Note: the PDK is modified. The flow below ran on ASAP7 with modified .lib files, in which the cells' delays, pin capacitances and power were randomly rescaled. The results are therefore not those of the original ASAP7. The other PDK files (.lef, .gds, wire RC) are unchanged.

$ cat config.mk
export PLATFORM = asap7
export DESIGN_NAME = calc_sequencer
export DESIGN_NICKNAME = d
export VERILOG_FILES = /design/src/rtl/calc_pkg.sv /design/src/rtl/key_pulse.sv /design/src/rtl/calc_sequencer.sv
export SDC_FILE = /design/constraint.sdc
export NUM_CORES = 1
export LEC_CHECK = 0
export BC_NLDM_LIB_FILES = /design/modified/asap7sc7p5t_AO_RVT_FF_nldm_211120.lib /design/modified/asap7sc7p5t_INVBUF_RVT_FF_nldm_220122.lib /design/modified/asap7sc7p5t_OA_RVT_FF_nldm_211120.lib /design/modified/asap7sc7p5t_SIMPLE_RVT_FF_nldm_211120.lib /design/modified/asap7sc7p5t_SEQ_RVT_FF_nldm_220123.lib
export BUFFER_PORTS_ARGS = -buffer_cell BUFx2_ASAP7_75t_R
export CORE_ASPECT_RATIO = 0.9
export CORE_UTILIZATION = 43
export CORNER = BC
export CTS_BUF_LIST = BUFx8_ASAP7_75t_R BUFx16f_ASAP7_75t_R
export CTS_CLUSTER_DIAMETER = 15
export DETAILED_ROUTE_END_ITERATION = 8
export GPL_TIMING_DRIVEN = 0
export MAX_ROUTING_LAYER = M5
export SLEW_MARGIN = 20
export SYNTH_ARGS = -nofsm -noshare
export SYNTH_HDL_FRONTEND = slang
export SYNTH_HIERARCHICAL = 1
export SYNTH_MINIMUM_KEEP_SIZE = 0
export SYNTH_SLANG_ARGS = --single-unit
$ cat constraint.sdc
# times in ps, capacitances in fF
create_clock -name clock -period 461 [get_ports clock]
set_clock_uncertainty 10 [all_clocks]
set_input_delay 23.05 -clock clock [delete_from_list [all_inputs] [get_ports clock]]
set_output_delay 23.05 -clock clock [all_outputs]
set_load 0.5 [all_outputs]
$ cat src/rtl/calc_pkg.sv
// Shared types and constants for the calculator control path.
// Optional feature: CALC_CHAIN_EN adds the CHAIN state (result reloaded as operand A).
// Contents: calc_state_t state enum, SEL_* command codes (also used by the holder and
// ALU blocks), op encodings, and sel/busy decode helpers.
package calc_pkg;

    // Sequencer states; CHAIN only exists when chaining is built in.
    typedef enum logic [3:0] {
        IDLE,
        LOAD_A,
        WAIT_OP,
        LOAD_B,
        WAIT_EXEC,
        EXEC,
        SHOW,
        CLEAR
`ifdef CALC_CHAIN_EN
        ,
        CHAIN
`endif
    } calc_state_t;

    localparam int unsigned SEL_W = 3;
    localparam int unsigned OP_W  = 2;

    // Commands to the operand holders and ALU.
    localparam logic [SEL_W-1:0] SEL_IDLE    = 3'b000;
    localparam logic [SEL_W-1:0] SEL_LOAD_A  = 3'b001;
    localparam logic [SEL_W-1:0] SEL_LOAD_B  = 3'b010;
    localparam logic [SEL_W-1:0] SEL_EXEC    = 3'b011;
    localparam logic [SEL_W-1:0] SEL_CLEAR   = 3'b100;
    localparam logic [SEL_W-1:0] SEL_CHAIN_A = 3'b101;
    localparam logic [SEL_W-1:0] SEL_SHOW    = 3'b110;

    // Operation codes carried on op; 00 is also the cleared value.
    localparam logic [OP_W-1:0] OP_ADD = 2'b00;
    localparam logic [OP_W-1:0] OP_SUB = 2'b01;
    localparam logic [OP_W-1:0] OP_AND = 2'b10;
    localparam logic [OP_W-1:0] OP_OR  = 2'b11;

    // Command presented while in a given state.
    function automatic logic [SEL_W-1:0] sel_of(input calc_state_t s);
        logic [SEL_W-1:0] r;
        r = SEL_IDLE;
        case (s)
            LOAD_A: r = SEL_LOAD_A;
            LOAD_B: r = SEL_LOAD_B;
            EXEC:   r = SEL_EXEC;
            SHOW:   r = SEL_SHOW;
            CLEAR:  r = SEL_CLEAR;
`ifdef CALC_CHAIN_EN
            CHAIN:  r = SEL_CHAIN_A;
`endif
            default: r = SEL_IDLE;
        endcase
        return r;
    endfunction

    // Timed states, during which enter is ignored.
    function automatic logic busy_of(input calc_state_t s);
        logic r;
        r = 1'b0;
        case (s)
            LOAD_A, LOAD_B, EXEC, CLEAR: r = 1'b1;
`ifdef CALC_CHAIN_EN
            CHAIN: r = 1'b1;
`endif
            default: r = 1'b0;
        endcase
        return r;
    endfunction

endpackage

$ cat src/rtl/key_pulse.sv
// Key conditioner: 2-flop synchronizer, then registered rising-edge detector.
// Ports: clock, reset_n (async active-low), key (raw async level),
//        pulse (one-cycle high per press, high in cycle k+2 for a rise sampled at edge k).
module key_pulse (
    input  logic clock,
    input  logic reset_n,
    input  logic key,
    output logic pulse
);

    logic sync1;
    logic sync2;
    logic prev;

    // prev holds the last synchronized level so a held key yields one pulse.
    always_ff @(posedge clock or negedge reset_n) begin
        if (!reset_n) begin
            sync1 <= 1'b0;
            sync2 <= 1'b0;
            prev  <= 1'b0;
            pulse <= 1'b0;
        end else begin
            sync1 <= key;
            sync2 <= sync1;
            prev  <= sync2;
            pulse <= sync2 & ~prev;
        end
    end

endmodule

$ cat src/rtl/calc_sequencer.sv
// Calculator control FSM: turns enter/clear presses and op switches into timed sel commands.
// Optional feature: CALC_CHAIN_EN (enter in SHOW reloads the result as A via CHAIN).
// Ports: clock, reset_n (async active-low), key_enter, key_clear (raw async levels),
//        op_in (op switches), sel (command), op (latched op), busy (timed command active),
//        result_valid (in SHOW). All outputs registered and change with the state.
module calc_sequencer
    import calc_pkg::*;
#(
    parameter int unsigned LOAD_CYCLES = 4,
    parameter int unsigned EXEC_CYCLES = 2
) (
    input  logic             clock,
    input  logic             reset_n,
    input  logic             key_enter,
    input  logic             key_clear,
    input  logic [OP_W-1:0]  op_in,
    output logic [SEL_W-1:0] sel,
    output logic [OP_W-1:0]  op,
    output logic             busy,
    output logic             result_valid
);

    localparam int unsigned MAX_CYC = (LOAD_CYCLES > EXEC_CYCLES) ? LOAD_CYCLES : EXEC_CYCLES;
    localparam int unsigned CNT_W   = $clog2(MAX_CYC + 1);

    localparam logic [CNT_W-1:0] LOAD_INIT = CNT_W'(LOAD_CYCLES - 1);
    localparam logic [CNT_W-1:0] EXEC_INIT = CNT_W'(EXEC_CYCLES - 1);

    logic enter_p;
    logic clear_p;

    calc_state_t      state_q, state_d;
    logic [CNT_W-1:0] cnt_q, cnt_d;
    logic [OP_W-1:0]  op_d;
    logic [SEL_W-1:0] sel_d;
    logic             busy_d;
    logic             result_valid_d;

    key_pulse u_enter (
        .clock   (clock),
        .reset_n (reset_n),
        .key     (key_enter),
        .pulse   (enter_p)
    );

    key_pulse u_clear (
        .clock   (clock),
        .reset_n (reset_n),
        .key     (key_clear),
        .pulse   (clear_p)
    );

    // State, dwell counter and registered outputs.
    always_ff @(posedge clock or negedge reset_n) begin
        if (!reset_n) begin
            state_q      <= IDLE;
            cnt_q        <= '0;
            sel          <= SEL_IDLE;
            op           <= OP_ADD;
            busy         <= 1'b0;
            result_valid <= 1'b0;
        end else begin
            state_q      <= state_d;
            cnt_q        <= cnt_d;
            sel          <= sel_d;
            op           <= op_d;
            busy         <= busy_d;
            result_valid <= result_valid_d;
        end
    end

    // Next state; outputs decoded from the next state so they move with it.
    always_comb begin
        state_d = state_q;
        cnt_d   = (cnt_q != '0) ? cnt_q - CNT_W'(1) : cnt_q;
        op_d    = op;

        if (clear_p) begin
            // Clear beats everything, including a same-cycle enter.
            state_d = CLEAR;
            cnt_d   = '0;
        end else begin
            case (state_q)
                IDLE: if (enter_p) begin
                    state_d = LOAD_A;
                    cnt_d   = LOAD_INIT;
                end
                LOAD_A: if (cnt_q == '0) state_d = WAIT_OP;
                WAIT_OP: if (enter_p) begin
                    state_d = LOAD_B;
                    cnt_d   = LOAD_INIT;
                    op_d    = op_in;
                end
                LOAD_B: if (cnt_q == '0) state_d = WAIT_EXEC;
                WAIT_EXEC: if (enter_p) begin
                    state_d = EXEC;
                    cnt_d   = EXEC_INIT;
                end
                EXEC: if (cnt_q == '0) state_d = SHOW;
                SHOW: if (enter_p) begin
`ifdef CALC_CHAIN_EN
                    state_d = CHAIN;
                    cnt_d   = LOAD_INIT;
`else
                    state_d = CLEAR;
                    cnt_d   = '0;
`endif
                end
                CLEAR: if (cnt_q == '0) state_d = IDLE;
`ifdef CALC_CHAIN_EN
                CHAIN: if (cnt_q == '0) state_d = WAIT_OP;
`endif
                default: begin
                    state_d = IDLE;
                    cnt_d   = '0;
                end
            endcase
        end

        if (state_d == CLEAR) op_d = OP_ADD;

        sel_d          = sel_of(state_d);
        busy_d         = busy_of(state_d);
        result_valid_d = (state_d == SHOW);
    end

endmodule

$ cat asap7_excerpts/config.mk
# From asap7/config.mk (excerpt)
# The design's config.mk overrides what is set with ?=.
export DONT_USE_CELLS          = *x1p*_ASAP7* *xp*_ASAP7*
export DONT_USE_CELLS          += SDF* ICG*
export IO_PLACER_H             ?= M4
export IO_PLACER_V             ?= M5
export PLACE_DENSITY ?= 0.60
export MIN_ROUTING_LAYER       ?= M2
export MIN_CLK_ROUTING_LAYER   ?= M4
export MAX_ROUTING_LAYER       ?= M7
$ cat asap7_excerpts/tech.lef
# From asap7/lef/asap7_tech_1x_201209.lef (excerpt)
LAYER M2
  TYPE ROUTING ;
  DIRECTION HORIZONTAL ;
  WIDTH 0.018 ;
  PITCH 0.045 0.036 ;
END M2
LAYER M3
  TYPE ROUTING ;
  DIRECTION VERTICAL ;
  PITCH 0.036 ;
  WIDTH 0.018 ;
END M3
LAYER M4
  TYPE ROUTING ;
  DIRECTION HORIZONTAL ;
  PITCH 0.048 ;
  WIDTH 0.024 ;
END M4
LAYER M5
  TYPE ROUTING ;
  DIRECTION VERTICAL ;
  PITCH 0.048 ;
  WIDTH 0.024 ;
END M5
LAYER M6
  TYPE ROUTING ;
  DIRECTION HORIZONTAL ;
  PITCH 0.064 ;
  WIDTH 0.032 ;
END M6
LAYER M7
  TYPE ROUTING ;
  DIRECTION VERTICAL ;
  PITCH 0.064 ;
  WIDTH 0.032 ;
  TYPE ROUTING ;
  DIRECTION VERTICAL ;
END M7
# From asap7/lef/asap7sc7p5t_28_R_1x_220121a.lef (excerpt)
SITE asap7sc7p5t
  CLASS CORE ;
  SIZE 0.054 BY 0.270 ;
END asap7sc7p5t
$ cat asap7_excerpts/setRC.tcl
# From asap7/setRC.tcl (excerpt)
# Resistance in kohm and capacitance in fF, per um of wire. Final timing uses extracted values instead.
set_layer_rc -layer M2 -resistance 4.62311E-02 -capacitance 1.84542E-01
set_layer_rc -layer M3 -resistance 3.63251E-02 -capacitance 1.53955E-01
set_layer_rc -layer M4 -resistance 2.03083E-02 -capacitance 1.89434E-01
set_layer_rc -layer M5 -resistance 1.93005E-02 -capacitance 1.71593E-01
set_layer_rc -layer M6 -resistance 1.18619E-02 -capacitance 1.76146E-01
set_layer_rc -layer M7 -resistance 1.25311E-02 -capacitance 1.47030E-01
set_wire_rc -signal -resistance 3.23151E-02 -capacitance 1.73323E-01
set_wire_rc -clock -resistance 5.13971E-02 -capacitance 1.44549E-01
$ cat asap7_excerpts/modified/cells.lib
/* modified .lib (not the original values) */
/* An excerpt, not the whole library; the values are the modified ones that the flow read. Cells:
   for some kinds of gate, the type with the most total area after synthesis of run 1. Some cells of
   the worst setup path after synthesis of run 1 are included. Delay tables are given for some arcs
   of that path, cut to the rows and columns near its slews and loads. Where several tables fit an
   arc's edges, the slowest sets its delay; tables that set no delay on this path are left out.
   Further tables are examples, with their first few index points only. Units and nominal
   conditions, the same in each file, are given once. Other cells, attributes and tables are
   omitted. */
/* /design/modified/asap7sc7p5t_AO_RVT_FF_nldm_211120.lib (modified) */
library (asap7sc7p5t_AO_RVT_FF_nldm_211120) {
  delay_model : table_lookup;
  capacitive_load_unit (1,ff);
  leakage_power_unit : "1pW";
  time_unit : "1ps";
  voltage_unit : "1V";
  input_threshold_pct_fall : 50;
  input_threshold_pct_rise : 50;
  nom_voltage : 0.77;
  output_threshold_pct_fall : 50;
  output_threshold_pct_rise : 50;
  slew_lower_threshold_pct_fall : 10;
  slew_lower_threshold_pct_rise : 10;
  slew_upper_threshold_pct_fall : 90;
  slew_upper_threshold_pct_rise : 90;
  lu_table_template (delay_template_7x7_x1) {
    variable_1 : input_net_transition;
    variable_2 : total_output_net_capacitance;
  }
  cell (AO21x2_ASAP7_75t_R) {
    area : 0.10206;
    pin (Y) {
      direction : output;
      function : "(A1 * A2) + (B)";
      max_capacitance : 92.16;
      timing () {
        related_pin : "A1";
        timing_sense : positive_unate;
        timing_type : combinational;
        cell_fall (delay_template_7x7_x1) {
          index_1 ("10, 20, 40");
          index_2 ("1.44, 2.88");
          values ( \
            "29.0561, 32.8855", \
            "33.9605, 37.7238", \
            "41.9473, 45.8649" \
          );
        }
      }
    }
    pin (A1) {
      direction : input;
      capacitance : 0.663009;
    }
    pin (A2) {
      direction : input;
      capacitance : 0.680047;
    }
    pin (B) {
      direction : input;
      capacitance : 0.680318;
    }
  }
  cell (AOI21x1_ASAP7_75t_R) {
    area : 0.11664;
    leakage_power () {
      value : 117.149;
    }
    pin (Y) {
      direction : output;
      function : "(!A1 * !B) + (!A2 * !B)";
      max_capacitance : 23.04;
      timing () {
        related_pin : "B";
        timing_sense : negative_unate;
        timing_type : combinational;
        when : "(A1 * !A2)";
        cell_rise (delay_template_7x7_x1) {
          index_1 ("10, 20");
          index_2 ("0.72, 1.44");
          values ( \
            "13.9287, 16.8824", \
            "17.6242, 21.3362" \
          );
        }
      }
    }
    pin (A1) {
      direction : input;
      capacitance : 1.32658;
    }
    pin (A2) {
      direction : input;
      capacitance : 1.16605;
    }
    pin (B) {
      direction : input;
      capacitance : 1.32853;
    }
  }
}
/* /design/modified/asap7sc7p5t_INVBUF_RVT_FF_nldm_220122.lib (modified) */
library (asap7sc7p5t_INVBUF_RVT_FF_nldm_211120) {
  lu_table_template (delay_template_7x7_x1) {
    variable_1 : input_net_transition;
    variable_2 : total_output_net_capacitance;
  }
  power_lut_template (power_template_7x7_x1) {
    variable_1 : input_transition_time;
    variable_2 : total_output_net_capacitance;
  }
  cell (BUFx3_ASAP7_75t_R) {
    area : 0.08748;
    leakage_power () {
      value : 120.028;
    }
    pin (Y) {
      direction : output;
      function : "A";
      max_capacitance : 92.16;
      timing () {
        related_pin : "A";
        timing_sense : positive_unate;
        timing_type : combinational;
        cell_rise (delay_template_7x7_x1) {
          index_1 ("5, 10");
          index_2 ("1.44, 2.88");
          values ( \
            "13.6869, 15.6594", \
            "15.4908, 17.4376" \
          );
        }
      }
    }
    pin (A) {
      direction : input;
      capacitance : 0.887697;
    }
  }
  cell (INVx1_ASAP7_75t_R) {
    area : 0.04374;
    leakage_power () {
      value : 28.3761;
    }
    pin (Y) {
      direction : output;
      function : "!A";
      max_capacitance : 46.08;
      timing () {
        related_pin : "A";
        timing_sense : negative_unate;
        timing_type : combinational;
        cell_rise (delay_template_7x7_x1) {
          index_1 ("5, 10");
          index_2 ("0.72, 1.44");
          values ( \
            "7.20728, 9.94776", \
            "9.2583, 12.2814" \
          );
        }
      }
      internal_power () {
        related_pin : "A";
        rise_power (power_template_7x7_x1) {
          index_1 ("5, 10, 20");
          index_2 ("0.72, 1.44, 2.88");
          values ( \
            "0.262272, 0.270115, 0.276552", \
            "0.252522, 0.257243, 0.262021", \
            "0.255928, 0.257772, 0.259311" \
          );
        }
      }
    }
    pin (A) {
      direction : input;
      capacitance : 0.670042;
    }
  }
}
/* /design/modified/asap7sc7p5t_OA_RVT_FF_nldm_211120.lib (modified) */
library (asap7sc7p5t_OA_RVT_FF_nldm_211120) {
  lu_table_template (delay_template_7x7_x1) {
    variable_1 : input_net_transition;
    variable_2 : total_output_net_capacitance;
  }
  cell (OA211x2_ASAP7_75t_R) {
    area : 0.11664;
    leakage_power () {
      value : 134.041;
    }
    pin (Y) {
      direction : output;
      function : "(A1 * B * C) + (A2 * B * C)";
      max_capacitance : 92.16;
      timing () {
        related_pin : "C";
        timing_sense : positive_unate;
        timing_type : combinational;
        when : "(A1 * !A2 * B)";
        cell_rise (delay_template_7x7_x1) {
          index_1 ("20, 40, 80");
          index_2 ("1.44, 2.88");
          values ( \
            "26.1186, 29.4717", \
            "28.5857, 32.0086", \
            "31.9663, 35.4542" \
          );
        }
      }
    }
    pin (A1) {
      direction : input;
      capacitance : 0.719751;
    }
    pin (A2) {
      direction : input;
      capacitance : 0.758657;
    }
    pin (B) {
      direction : input;
      capacitance : 0.581233;
    }
    pin (C) {
      direction : input;
      capacitance : 0.594857;
    }
  }
}
/* /design/modified/asap7sc7p5t_SIMPLE_RVT_FF_nldm_211120.lib (modified) */
library (asap7sc7p5t_SIMPLE_RVT_FF_nldm_250407) {
  lu_table_template (delay_template_7x7) {
    variable_1 : input_net_transition;
    variable_2 : total_output_net_capacitance;
  }
  power_lut_template (power_template_7x7) {
    variable_1 : input_transition_time;
    variable_2 : total_output_net_capacitance;
  }
  cell (AND2x4_ASAP7_75t_R) {
    area : 0.1458;
    cell_leakage_power : 221.167;
    leakage_power () {
      value : 221.167;
    }
    pin (Y) {
      direction : output;
      function : "(A * B)";
      max_capacitance : 184.32;
      timing () {
        related_pin : "B";
        timing_sense : positive_unate;
        timing_type : combinational;
        cell_fall (delay_template_7x7) {
          index_1 ("40, 80, 160");
          index_2 ("2.88, 5.76");
          values ( \
            "29.9289, 32.9916", \
            "38.5474, 41.8474", \
            "50.9739, 54.6241" \
          );
        }
      }
      internal_power () {
        related_pin : "B";
        rise_power (power_template_7x7) {
          index_1 ("5, 10");
          index_2 ("2.88, 5.76");
          values ( \
            "1.53078, 1.58243", \
            "1.50817, 1.55759" \
          );
        }
      }
    }
    pin (A) {
      direction : input;
      capacitance : 1.07188;
    }
    pin (B) {
      direction : input;
      capacitance : 1.03293;
    }
  }
  cell (NAND2x1_ASAP7_75t_R) {
    area : 0.08748;
    cell_leakage_power : 75.9437;
    leakage_power () {
      value : 75.9437;
    }
    pin (Y) {
      direction : output;
      function : "(!A) + (!B)";
      max_capacitance : 46.08;
      timing () {
        related_pin : "A";
        timing_sense : negative_unate;
        timing_type : combinational;
        cell_rise (delay_template_7x7) {
          index_1 ("5, 10");
          index_2 ("0.72, 1.44, 2.88");
          values ( \
            "8.29779, 10.4402, 14.6048", \
            "10.0516, 12.2068, 16.3997" \
          );
        }
      }
    }
    pin (A) {
      direction : input;
      capacitance : 1.29478;
    }
    pin (B) {
      direction : input;
      capacitance : 1.29666;
    }
  }
  cell (NOR2x1_ASAP7_75t_R) {
    area : 0.08748;
    cell_leakage_power : 58.7173;
    leakage_power () {
      value : 58.7173;
    }
    pin (Y) {
      direction : output;
      function : "(!A * !B)";
      max_capacitance : 46.08;
      timing () {
        related_pin : "A";
        timing_sense : negative_unate;
        timing_type : combinational;
        cell_rise (delay_template_7x7) {
          index_1 ("5, 10, 20");
          index_2 ("0.72, 1.44");
          values ( \
            "6.86443, 8.7756", \
            "8.09743, 10.0696", \
            "9.68593, 12.0373" \
          );
        }
      }
    }
    pin (A) {
      direction : input;
      capacitance : 1.41627;
    }
    pin (B) {
      direction : input;
      capacitance : 1.43545;
    }
  }
  cell (OR4x2_ASAP7_75t_R) {
    area : 0.11664;
    cell_leakage_power : 205.709;
    leakage_power () {
      value : 205.709;
    }
    pin (Y) {
      direction : output;
      function : "(A) + (B) + (C) + (D)";
      max_capacitance : 92.16;
      timing () {
        related_pin : "A";
        timing_sense : positive_unate;
        timing_type : combinational;
        cell_rise (delay_template_7x7) {
          index_1 ("5, 10");
          index_2 ("1.44, 2.88, 5.76");
          values ( \
            "13.2629, 15.8077, 20.3993", \
            "15.0422, 17.5862, 22.1893" \
          );
        }
      }
    }
    pin (A) {
      direction : input;
      capacitance : 0.775205;
    }
    pin (B) {
      direction : input;
      capacitance : 0.724485;
    }
    pin (C) {
      direction : input;
      capacitance : 0.721786;
    }
    pin (D) {
      direction : input;
      capacitance : 0.743064;
    }
  }
  cell (TIEHIx1_ASAP7_75t_R) {
    area : 0.04374;
    cell_leakage_power : 1.13295;
    leakage_power () {
      value : 1.13295;
    }
    pin (H) {
      direction : output;
      function : "1";
    }
  }
  cell (XNOR2x1_ASAP7_75t_R) {
    area : 0.17496;
    cell_leakage_power : 157.789;
    leakage_power () {
      value : 157.789;
    }
    pin (Y) {
      direction : output;
      function : "(A * B) + (!A * !B)";
      max_capacitance : 46.08;
      timing () {
        related_pin : "A";
        timing_sense : non_unate;
        timing_type : combinational;
        cell_rise (delay_template_7x7) {
          index_1 ("5, 10");
          index_2 ("0.72, 1.44, 2.88");
          values ( \
            "12.2321, 15.5006, 21.7813", \
            "14.8196, 18.0264, 24.302" \
          );
        }
      }
    }
    pin (A) {
      direction : input;
      capacitance : 1.56353;
    }
    pin (B) {
      direction : input;
      capacitance : 1.58029;
    }
  }
}
/* /design/modified/asap7sc7p5t_SEQ_RVT_FF_nldm_220123.lib (modified) */
library (asap7sc7p5t_SEQ_RVT_FF_nldm_220123) {
  lu_table_template (delay_template_7x7) {
    variable_1 : input_net_transition;
    variable_2 : total_output_net_capacitance;
  }
  power_lut_template (passive_power_template_7x1) {
    variable_1 : input_transition_time;
  }
  cell (DFFASRHQNx1_ASAP7_75t_R) {
    area : 0.37908;
    leakage_power () {
      value : 224.992;
    }
    pin (QN) {
      direction : output;
      function : "IQN";
      max_capacitance : 46.08;
      timing () {
        related_pin : "CLK";
        timing_sense : non_unate;
        timing_type : rising_edge;
        cell_fall (delay_template_7x7) {
          index_1 ("5, 10");
          index_2 ("5.76, 11.52, 23.04");
          values ( \
            "107.141, 136.659, 189.351", \
            "110.057, 139.574, 192.221" \
          );
        }
      }
    }
    pin (CLK) {
      direction : input;
      capacitance : 0.62894;
      internal_power () {
        when : "(!D * !RESETN * !SETN * !QN)";
        rise_power (passive_power_template_7x1) {
          index_1 ("5, 10, 20");
          values ( \
            "0.42147, 0.415372, 0.409465" \
          );
        }
      }
    }
    pin (D) {
      direction : input;
      capacitance : 0.779286;
    }
    pin (RESETN) {
      direction : input;
      capacitance : 1.00364;
    }
    pin (SETN) {
      direction : input;
      capacitance : 1.45558;
    }
    ff (IQN,IQNN) {
      clear : "!SETN";
      clocked_on : "CLK";
      next_state : "!D";
      preset : "!RESETN";
    }
  }
}
The following results are with the modified .lib, not the original.
Word-level counts from Yosys, hierarchy flattened:

Cells that the tools add are included.
Widths: inputs -> output; s select.

* bits in latches: 0
* output and inout port bits: 7
* bits in writable memories: 0
* memory bits (read-only): 0
* flip-flop bits (word level): 22
* memories kept: 0
* logic and storage cells: 63

* divide/modulo/power cells: 0
* shift operators: 0
* multipliers: 0
* order comparisons: 0
* add/subtract/negate cells: 1
* reduce and logical (&&, ||, !) cells: 9
* equality and inequality tests: 13
* multiplexer cells: 22
* bitwise operators: 4

Operators with widths (number)
* $mux 4: 9
* $pmux 4 s8: 1
* $eq 4x3->1 const B: 7
* $mux 3: 5
* $pmux 3 s5: 1
* $eq 4x2->1 const B: 3
* $pmux 3 s4: 1
* $eq 4x1->1 const B: 2
* $mux 2: 4
* $reduce_or 4->1: 2
* $logic_not 4->1: 1
* $reduce_bool 2->1: 2
* $logic_not 3->1: 1
* $reduce_and 3->1: 1
* $reduce_bool 3->1: 1
* $sub 3x1->3 const B: 1
* $and 1x1->1: 2
* $ne 2x2->1 const B: 1
* $not 1->1: 2
* $reduce_or 2->1: 1
* $mux 1: 1

Logic depth before layout (Yosys ltp):

Gate-level depths: netlist of run 1.

* depth in word-level cells: 7
* mapped depth: 5

Modules after synthesis:

The synthesis of run 1 kept the hierarchy.

By module, submodules not included
* calc_sequencer: cells an instance 67, area an instance 9.710 µm², times used 1, sequential area each 4.549 µm²
* key_pulse: cells an instance 9, area an instance 1.881 µm², times used 2, sequential area each 1.516 µm²

Least setup slack after synthesis of run 1:

OpenSTA, ideal clock, no wires.

* path type: register to register
* start point: register busy (netlist name)
* end point: register op[0]
* cell stages (with the launch flop): 5
* period minus slack after synthesis: 284.1 ps
* setup time: 28.4 ps
* data arrival time: 245.7 ps
* buffers on the path: 0
* path slack: 176.9 ps
* path through: DFFASRHQNx1 AND2x4 AO21x2 AOI21x1 OA211x2

RTL lines
* end signal: assignment: line calc_sequencer.sv:66 `op <= op_d;`
* end: declaration: line calc_sequencer.sv:18 `output logic [OP_W-1:0] op,`

The excerpt's cells in the synthesized netlist of run 1:

Cells by type
* DFFASRHQNx1: number 20, total area 7.582 µm²
* INVx1: number 15, total area 0.656 µm²
* AND2x4: number 4, total area 0.583 µm²
* OA211x2: number 4, total area 0.467 µm²
* NAND2x1: number 5, total area 0.437 µm²
* NOR2x1: number 5, total area 0.437 µm²
* AOI21x1: number 3, total area 0.350 µm²
* OR4x2: number 2, total area 0.233 µm²
* XNOR2x1: number 1, total area 0.175 µm²
* TIEHIx1: number 3, total area 0.131 µm²
* AO21x2: number 1, total area 0.102 µm²
* BUFx3: number 1, total area 0.087 µm²
* other types (13): number 21, total area 2.231 µm²
* total: number 85, total area 13.472 µm²

Worst setup path after synthesis of run 1, arc by arc:

OpenSTA, ideal clock, no wires.

* path type: register to register
* launch clock arrival: 0.0 ps

Arc by arc
* DFFASRHQNx1: pins CLK -> QN, transitions rise -> fall, input transition 0.0 ps, fanout 7, load 9.03 fF, arc delay 121.0 ps
* AND2x4: pins B -> Y, transitions fall -> fall, input transition 105.3 ps, fanout 6, load 4.80 fF, arc delay 44.8 ps
* AO21x2: pins A1 -> Y, transitions fall -> fall, input transition 16.3 ps, fanout 2, load 2.76 fF, arc delay 35.6 ps
* AOI21x1: pins B -> Y, transitions fall -> rise, input transition 18.1 ps, fanout 2, load 1.19 fF, arc delay 19.2 ps
* OA211x2: pins C -> Y, transitions rise -> rise, input transition 24.3 ps, fanout 1, load 0.78 fF, arc delay 25.1 ps

* data arrival time: 245.7 ps
* required time: 422.6 ps
* path slack: 176.9 ps

The following results are with the modified .lib, not the original.
==> results.sh, run 1 <==
export IMPL_synth_seq_cells=20
export IMPL_netlist_instances=85
export IMPL_syn_area_um2=13.5
export IMPL_synth_cell_types=25
export IMPL_drive_gt1_share_pct=38.2
export IMPL_cts_buffer_depth=2
export IMPL_max_slew_worst_pin_slew_ps=129
export IMPL_area_growth_pct=31.8
export IMPL_postCtsSetupRepairBufs=0
export IMPL_cap_violations=0
export IMPL_grt_pass1_vias=892
export IMPL_cts_made_buffers=3
export IMPL_start_kind="flip-flop"
export IMPL_htree_levels=1
export IMPL_tns_ps=0
export IMPL_n_antenna_cell=0
export IMPL_dp_hpwl_um=145
export IMPL_ios=13
export IMPL_die_w_um=7.90
export IMPL_critPathCaptureType="flip-flop"
export IMPL_synthTopCellsByArea="DFFASRHQNx1 56%, INVx1 4.9%, AND2x4 4.3%"
export IMPL_wirelength_um=209
export IMPL_grt_pass1_wl_um=369
export IMPL_wl_per_cell_um=1.24
export IMPL_maxSlewViolCount=0
export IMPL_grt_usage_pct=6.85
export IMPL_yosysTopAreaCellShare_pct=56.3
export IMPL_p_per_area_nw_per_um2=17100
export IMPL_total_power_mw=0.303
export IMPL_syn_avg_cell_area_um2=0.158
export IMPL_r2r_slack_ps=165
export IMPL_finalCriticalPeriod_ps=296
export IMPL_routedLengthm2_um=85
export IMPL_final_nets=138
export IMPL_start_util_pct=45.0
export IMPL_max_freq_mhz=3380
export IMPL_cts_resized=0
export IMPL_final_common_cell="BUFx2"
export IMPL_drtAntennaViolNets=0
export IMPL_arrival_ps=306
export IMPL_m3_length_um=103
export IMPL_postCtsHoldBufs=13
export IMPL_cp_required_ps=471
export IMPL_criticalPathCategory="flip-flop to flip-flop"
export IMPL_drt_initial_drc_count=64
export IMPL_dieArea_um2=57.7
export IMPL_pre_cts_slack_ps=168
export IMPL_post_route_period_util_pct=64.2
export IMPL_gr_total_overflow=0
export IMPL_outcome="finished with violations"
export IMPL_r2r_start="busy$_DFF_PN0_"
export IMPL_grt_start_max_net_pins=21
export IMPL_cts_clk_slew_worst_paths_ps=19
export IMPL_ir_drop_mv=7.94
export IMPL_first_pass_iters=2
export IMPL_fin_util_pct=59.4
export IMPL_hold_viol=3
export IMPL_cts_sinks=20
export IMPL_row_count=19
export IMPL_r2r_end="op[0]$_DFFE_PN0P_"
export IMPL_final_cell_mix="25 x BUFx2, 20 x DFFASRHQNx1, 20 x TIEHIx1"
export IMPL_vias=854
export IMPL_cts_tree="done"
export IMPL_setup_viol=0
export IMPL_die_height_um=7.31
export IMPL_wl_m4_um=16
export IMPL_drc=0
export IMPL_violations="negative hold slack"
export IMPL_root_buffer="BUFx8"
export IMPL_fin_ws_ps=165
export IMPL_grt_setup_unrepaired="false"
export IMPL_critPathMaxFanout=7
export IMPL_routed_via_density=5.05
export IMPL_core_area_um2=29.9
export IMPL_portBuffers=12
export IMPL_gp_congestion=0.541
export IMPL_r2r_cells=4
export IMPL_hold_class="primary input to asynchronous set/reset pin"
export IMPL_p_leak_nw=10.2
export IMPL_clock_latency_ps=44
export IMPL_yosys_area_top_type="DFFASRHQNx1"
export IMPL_synth_yosys_seq_area_share_pct=56.3
export IMPL_max_slew_margin_pct=59.6
export IMPL_hold_ws_ps=-2.47
export IMPL_ys_warnings_count=34
export IMPL_worstSetupStartpoint="busy$_DFF_PN0_"
==> worst max-delay path by stage <==
stage                                    to
after global placement    op[0]$_DFFE_PN0P_
final                     op[0]$_DFFE_PN0P_
after detailed placement  op[0]$_DFFE_PN0P_
after global routing      op[0]$_DFFE_PN0P_
after floorplan           op[0]$_DFFE_PN0P_
after CTS                 op[0]$_DFFE_PN0P_
==> metal layers <==
layer,GRT usage [%],part of all wire (%)
M3,10.7,49
M6,-,0
M2,11.4,41
M4,1.80,7.7
M7,-,0
M5,1.71,1.9
==> flip-flops by register name, summed over array words and instances, names as in the netlist, 2 cells and up <==
name and flops:
cnt_q 3, sel 3, op 2, state_q 2
==> synth_stat cells, drive strengths merged <==
master,instances
AND2,4
AND3,6
AO21,3
AOI21,3
BUF,1
DFFASRHQN,20
INV,18
NAND2,5
NAND3,1
NOR2,5
OA21,1
OA211,4
OR2,1
OR3,4
OR4,3
OR5,2
TIEHI,3
XNOR2,1
==> power by group <==
part           switching [mW]  total [mW]  internal, mW
Clock                  0.0277      0.0877        0.0600
Sequential             0.0187       0.108        0.0895
Combinational          0.0380       0.107        0.0689
Total                  0.0845       0.303         0.218
==> stage by stage <==
stage               area [um^2]  cells
detailed placement         16.2    152
global route               17.8    169
floorplan                  14.2    102
CTS                        17.8    169
finish                     17.8    169
global placement           16.2    152
==> final cells by class <==
type / count / area [um^2]
Buffer: 1 / 0.0875
Tie cell: 20 / 0.875
Multi-Input combinational cell: 43 / 4.72
Sequential cell: 20 / 7.58
Clock buffer: 3 / 0.525
Inverter: 18 / 0.948
Tap cell: 38 / 1.11
Timing Repair Buffer: 25 / 1.82
Clock inverter: 1 / 0.0875
Fill cell: 166 / 12.2
==> cell families (layout without fill, tap and decap cells) <==
kind of cell / count (synthesis) / in the layout / share of synthesized area [%]
xor+xnor: 1 / 1 / 1.30
simple gates: 31 / 31 / 24.9
compound gates: 11 / 11 / 8.87
buf+inv: 19 / 48 / 7.68
flops: 20 / 20 / 56.3
other cells: 3 / 20 / 0.974
==> critical path: stages, from the launching register on <==
cell and delay [ps]:
DFFASRHQNx1 133, AND2x4 47, AO21x2 37, AOI21x1 20
OA211x2 26
No activity file was read; power rests on OpenSTA's default activity.
==> run 2, diff against run 1 <==
Clock period 461 ps to 290 ps, I/O delays scaled along.
The following results are with the modified .lib, not the original.
==> run 2 against run 1 <==
Compared with the run above: the run now ends clean; register-to-register slack got worse by 150 ps; setup slack worse by 150 ps; global-route usage hardly changed; hold slack improved by 7.8 ps; sequential cell count unchanged; fmax up 7.3%; design area rose by 2.2%; first-iteration DRC count is 7.8% higher; critical path depth stayed put; combinational power is 75% higher; critical endpoint is now state_q[2]$_DFF_PN0_.
==> results.sh, run 2 (synthesized netlist as in run 1, its figures left out) <==
export IMPL_dp_cells=152
export IMPL_dieArea_um2=57.7
export IMPL_max_slew_worst_pin_slew_ps=116
export IMPL_gp_congestion=0.541
export IMPL_cts_made_buffers=3
export IMPL_criticalPathCategory="flip-flop to flip-flop"
export IMPL_fin_ws_ps=14.1
export IMPL_max_slew_margin_pct=63.8
export IMPL_start_util_pct=45.0
export IMPL_start_kind="flip-flop"
export IMPL_hold_viol=0
export IMPL_dp_hpwl_um=145
export IMPL_arrival_ps=286
export IMPL_finalCriticalPeriod_ps=276
export IMPL_ir_drop_mv=11.7
export IMPL_vias=884
export IMPL_fin_area_um2=18.2
export IMPL_final_common_cell="BUFx2"
export IMPL_grt_start_max_net_pins=21
export IMPL_place_area_um2=16.2
export IMPL_cap_violations=0
export IMPL_fin_util_pct=60.7
export IMPL_critPathMaxFanout=8
export IMPL_final_nets=143
export IMPL_final_cell_mix="28 x BUFx2, 20 x DFFASRHQNx1, 20 x TIEHIx1"
export IMPL_cts_sinks=20
export IMPL_gr_total_overflow=0
export IMPL_grt_pass1_vias=904
export IMPL_setup_viol=0
export IMPL_p_leak_nw=10.5
export IMPL_portBuffers=12
export IMPL_drc=0
export IMPL_htree_levels=1
export IMPL_core_area_um2=29.9
export IMPL_drt_initial_drc_count=69
export IMPL_post_route_period_util_pct=95.1
export IMPL_area_growth_pct=34.7
export IMPL_hold_path_depth=4
export IMPL_maxSlewViolCount=0
export IMPL_max_freq_mhz=3630
export IMPL_n_antenna_cell=0
export IMPL_hold_class="primary input to flip-flop"
export IMPL_critPathCaptureType="flip-flop"
export IMPL_p_per_area_nw_per_um2=27000
export IMPL_pre_cts_slack_ps=-3.04
export IMPL_fin_cells=174
export IMPL_drtAntennaViolNets=0
export IMPL_root_buffer="BUFx8"
export IMPL_row_count=19
export IMPL_r2r_cells=4
export IMPL_cts_tree="done"
export IMPL_clock_latency_ps=43
export IMPL_wl_per_cell_um=1.21
export IMPL_tns_ps=0
export IMPL_first_pass_iters=2
export IMPL_ios=13
export IMPL_outcome="complete, no violations"
export IMPL_reg_largest_list="cnt_q (3), sel (3)"
export IMPL_grt_usage_pct=6.81
export IMPL_grt_pass1_wl_um=370
export IMPL_die_height_um=7.31
export IMPL_wirelength_um=211
export IMPL_die_w_um=7.90
export IMPL_drive_gt1_share_pct=40.4
export IMPL_routed_via_density=5.08
export IMPL_cp_required_ps=300
export IMPL_cts_buffer_depth=2
export IMPL_cts_clk_slew_worst_paths_ps=17
export IMPL_grt_setup_unrepaired="false"
==> run 2: changes by cell type in the layout (fill, tap and decap cells not counted), sizes merged <==
cell / previous run / this run
BUF: 29 / 34
==> run 2: metrics by stage <==
| step | hold slack [ps] | power (mW) |
|---|---|---|
| after floorplan | -27.6 | 0.301 |
| after global placement | -0.515 | 0.338 |
| after detailed placement | -0.325 | 0.339 |
| after CTS | 5.06 | 0.492 |
| after global routing | 6.19 | 0.502 |
| final | 5.28 | 0.490 |
==> run 2: final cells by class <==
class | count | area, um^2
Fill cell | 166 | 11.8
Sequential cell | 20 | 7.58
Tie cell | 20 | 0.875
Tap cell | 38 | 1.11
Clock inverter | 1 | 0.0875
Timing Repair Buffer | 30 | 2.22
Clock buffer | 3 | 0.525
Buffer | 1 | 0.0875
Multi-Input combinational cell | 43 | 4.72
Inverter | 18 | 0.948
==> run 2: final timing paths <==
path,from,end,slack [ps]
setup / recovery,state_q[1]$_DFF_PN0_,state_q[2]$_DFF_PN0_,14
hold / removal,op_in[0],op[0]$_DFFE_PN0P_,5
setup reg to reg,state_q[1]$_DFF_PN0_,state_q[2]$_DFF_PN0_,14
hold reg to reg,u_enter/sync1$_DFF_PN0_,u_enter/sync2$_DFF_PN0_,51
max in group asynchronous,reset_n,cnt_q[1]$_DFF_PN0_,233
min in group asynchronous,reset_n,sel[2]$_DFF_PN0_,6
==> run 2: worst max-delay path, stage by stage (launching register included) <==
cell and delay, ps:
DFFASRHQNx1 121, INVx1 42, AND3x2 46, XNOR2x1 18, NAND2x1 14
==> run 2: power breakdown <==
group	switching [mW]	total, mW	internal [mW]	leakage [nW]
logic	0.0709	0.187	0.116	7.34
clock network	0.0438	0.139	0.0954	0.477
registers	0.0211	0.163	0.142	2.67
==> run 2: metal layers <==
metal,track usage [%],wire [um],up-vias
M7,-,0,-
M6,-,0,0
M5,1.71,3,0
M4,1.57,15,5
M3,10.8,106,41
M2,11.3,86,489
M1,-,-,349
==> run 2: timing repair <==
action,4_1_cts,5_1_grt
setup buffers,2,0
gates resized for setup,0,0
hold buffers,16,0
hold endpoints to repair,24,0
setup endpoints to repair,2,0
==> run 3, diff against run 2 <==
--- a/config.mk
+++ b/config.mk
@@ -8,3 +8,2 @@
 export BC_NLDM_LIB_FILES = /design/modified/asap7sc7p5t_AO_RVT_FF_nldm_211120.lib /design/modified/asap7sc7p5t_INVBUF_RVT_FF_nldm_220122.lib /design/modified/asap7sc7p5t_OA_RVT_FF_nldm_211120.lib /design/modified/asap7sc7p5t_SIMPLE_RVT_FF_nldm_211120.lib /design/modified/asap7sc7p5t_SEQ_RVT_FF_nldm_220123.lib
-export BUFFER_PORTS_ARGS = -buffer_cell BUFx2_ASAP7_75t_R
 export CORE_ASPECT_RATIO = 0.9
@@ -15,2 +14,3 @@
 export DETAILED_ROUTE_END_ITERATION = 8
+export DONT_BUFFER_PORTS = 1
 export GPL_TIMING_DRIVEN = 0
==> constraint.sdc (replaced) <==
# times in ps, capacitances in fF
create_clock -name clock -period 310 [get_ports clock]
set_clock_uncertainty 10 [all_clocks]
set_input_delay 15.5 -clock clock [delete_from_list [all_inputs] [get_ports clock]]
set_output_delay 15.5 -clock clock [all_outputs]
set_load 10 [all_outputs]
The following results are with the modified .lib, not the original.
==> run 3 against run 2 <==
Compared with the run above: non-clock buffer count is 9 lower; register-to-register slack got worse by 4 ps; cell count fell by 5.2%; first-iteration DRC count decreased by 72%; largest cell class unchanged; power decreased by 4.2%.
==> results.sh, run 3 (synthesized netlist as in run 1, its figures left out) <==
export IMPL_switchingPower_mw=0.161
export IMPL_cts_sinks=20
export IMPL_total_power_mw=0.469
export IMPL_final_nets=134
export IMPL_tns_ps=0
export IMPL_hold_viol=0
export IMPL_vias=848
export IMPL_dp_hpwl_um=138
export IMPL_root_buffer="BUFx8"
export IMPL_drtAntennaViolNets=0
export IMPL_grt_setup_unrepaired="false"
export IMPL_arrival_ps=308
export IMPL_ios=13
export IMPL_wirelength_um=204
export IMPL_gr_total_overflow=0
export IMPL_finalCriticalPeriod_ps=300
export IMPL_critPathCaptureType="flip-flop"
export IMPL_p_leak_nw=10.0
export IMPL_grt_start_max_net_pins=21
export IMPL_htree_levels=1
export IMPL_ir_drop_mv=13.3
export IMPL_n_antenna_cell=0
export IMPL_post_route_period_util_pct=96.7
export IMPL_hold_ws_ps=6.97
export IMPL_drt_initial_drc_count=19
export IMPL_drive_gt1_share_pct=36.2
export IMPL_max_freq_mhz=3340
export IMPL_cts_resized=0
export IMPL_swShare_pct=34.2
export IMPL_core_area_um2=29.9
export IMPL_p_per_area_nw_per_um2=26900
export IMPL_postCtsSetupRepairBufs=0
export IMPL_cp_required_ps=319
export IMPL_grt_usage_pct=6.21
export IMPL_drc=0
export IMPL_power_frac_seq_pct=34.3
export IMPL_routed_via_density=5.14
export IMPL_dieArea_um2=57.7
export IMPL_start_util_pct=45.0
export IMPL_gp_congestion=0.549
export IMPL_setup_viol=0
export IMPL_p_int_mw=0.309
export IMPL_dp_cells=140
export IMPL_grt_pass1_vias=809
export IMPL_wl_per_cell_um=1.24
export IMPL_fin_cells=165
export IMPL_grt_pass1_wl_um=337
export IMPL_critPathMaxFanout=7
export IMPL_cts_clk_slew_worst_paths_ps=16
export IMPL_final_common_cell="BUFx2"
export IMPL_first_pass_iters=2
export IMPL_final_cell_mix="21 x BUFx2, 20 x DFFASRHQNx1, 20 x TIEHIx1"
export IMPL_r2r_slack_ps=10
export IMPL_clock_latency_ps=42
export IMPL_fillers=147
export IMPL_portBuffers=0
export IMPL_multiInputGateArea_um2=4.72
export IMPL_max_slew_worst_pin_slew_ps=130
export IMPL_hold_class="primary input to flip-flop"
export IMPL_reg_largest_list="cnt_q (3), sel (3)"
export IMPL_cts_tree="done"
export IMPL_cap_violations=0
export IMPL_max_slew_margin_pct=59.3
export IMPL_row_count=19
export IMPL_p_comb_share_pct=38.1
export IMPL_seq_area_um2=7.58
export IMPL_maxSlewViolCount=0
export IMPL_cts_buffer_depth=2
export IMPL_die_w_um=7.90
export IMPL_start_kind="flip-flop"
export IMPL_area_growth_pct=29.7
export IMPL_criticalPathCategory="flip-flop to flip-flop"
export IMPL_die_height_um=7.31
export IMPL_clkPwrFrac_pct=27.6
export IMPL_cts_made_buffers=3
export IMPL_outcome="complete, no violations"
## run 3: area by class of cell
type	instances	area share (%)
flip-flops and latches	20	43.4
repair buffers	21	8.76
clock inverters	1	0.501
plain buffers	1	0.501
inverters	18	5.43
multi-input cells	43	27.0
clock buffers	3	3.01
well taps	38	6.34
tie cells	20	5.01
## run 3: power groups by stage
stage	Clock [mW]	Sequential, mW	Combinational [mW]
2_1_floorplan	0	0.161	0.159
3_3_place_gp	0	0.164	0.166
3_5_place_dp	0	0.164	0.166
4_1_cts	0.131	0.161	0.179
5_1_grt	0.133	0.162	0.184
6_report	0.129	0.161	0.179
## run 3: timing repair
action                                  4_1_cts  5_1_grt
hold buffers                                 21        0
endpoints found under the hold margin        24        0
endpoints found under the setup margin        0        0
## run 3: critical path: stages (launching register included)
cell and delay (ps):
DFFASRHQNx1 133, AND2x4 47, AO21x2 37, AOI21x1 21
OA211x2 26
## run 3: path summary, 6_finish.rpt
| check | startpoint | endpoint | cells after the start |
|---|---|---|---|
| min reg2reg | u_clear/sync1$_DFF_PN0_ | u_clear/sync2$_DFF_PN0_ | 1 |
| max reg2reg | busy$_DFF_PN0_ | op[0]$_DFFE_PN0P_ | 4 |
| max in group asynchronous | reset_n | cnt_q[1]$_DFF_PN0_ | 5 |
| max | busy$_DFF_PN0_ | op[0]$_DFFE_PN0P_ | 4 |
| min | op_in[1] | op[1]$_DFFE_PN0P_ | 4 |
| min in group asynchronous | reset_n | u_enter/prev$_DFF_PN0_ | 5 |
## run 3: stage by stage
step / setup slack [ps] / instance area [um^2] / utilization [%]
2_1_floorplan: 25.9 / 14.2 / -
3_3_place_gp: 16.2 / 15.3 / 51.2
3_5_place_dp: 15.8 / 15.3 / 51.2
4_1_cts: 11.9 / 17.5 / 58.4
5_1_grt: 4.25 / 17.5 / 58.4
6_report: 10.2 / 17.5 / 58.4
## run 3: layer usage
layer  track usage, %  wire length, um  part of all wire (%)
M2               9.75               80                    39
M3               10.3              104                    51
M4               1.57               15                   7.4
M5               1.56                4                   2.0
M6                  -                0                     0
M7                  -                0                     0
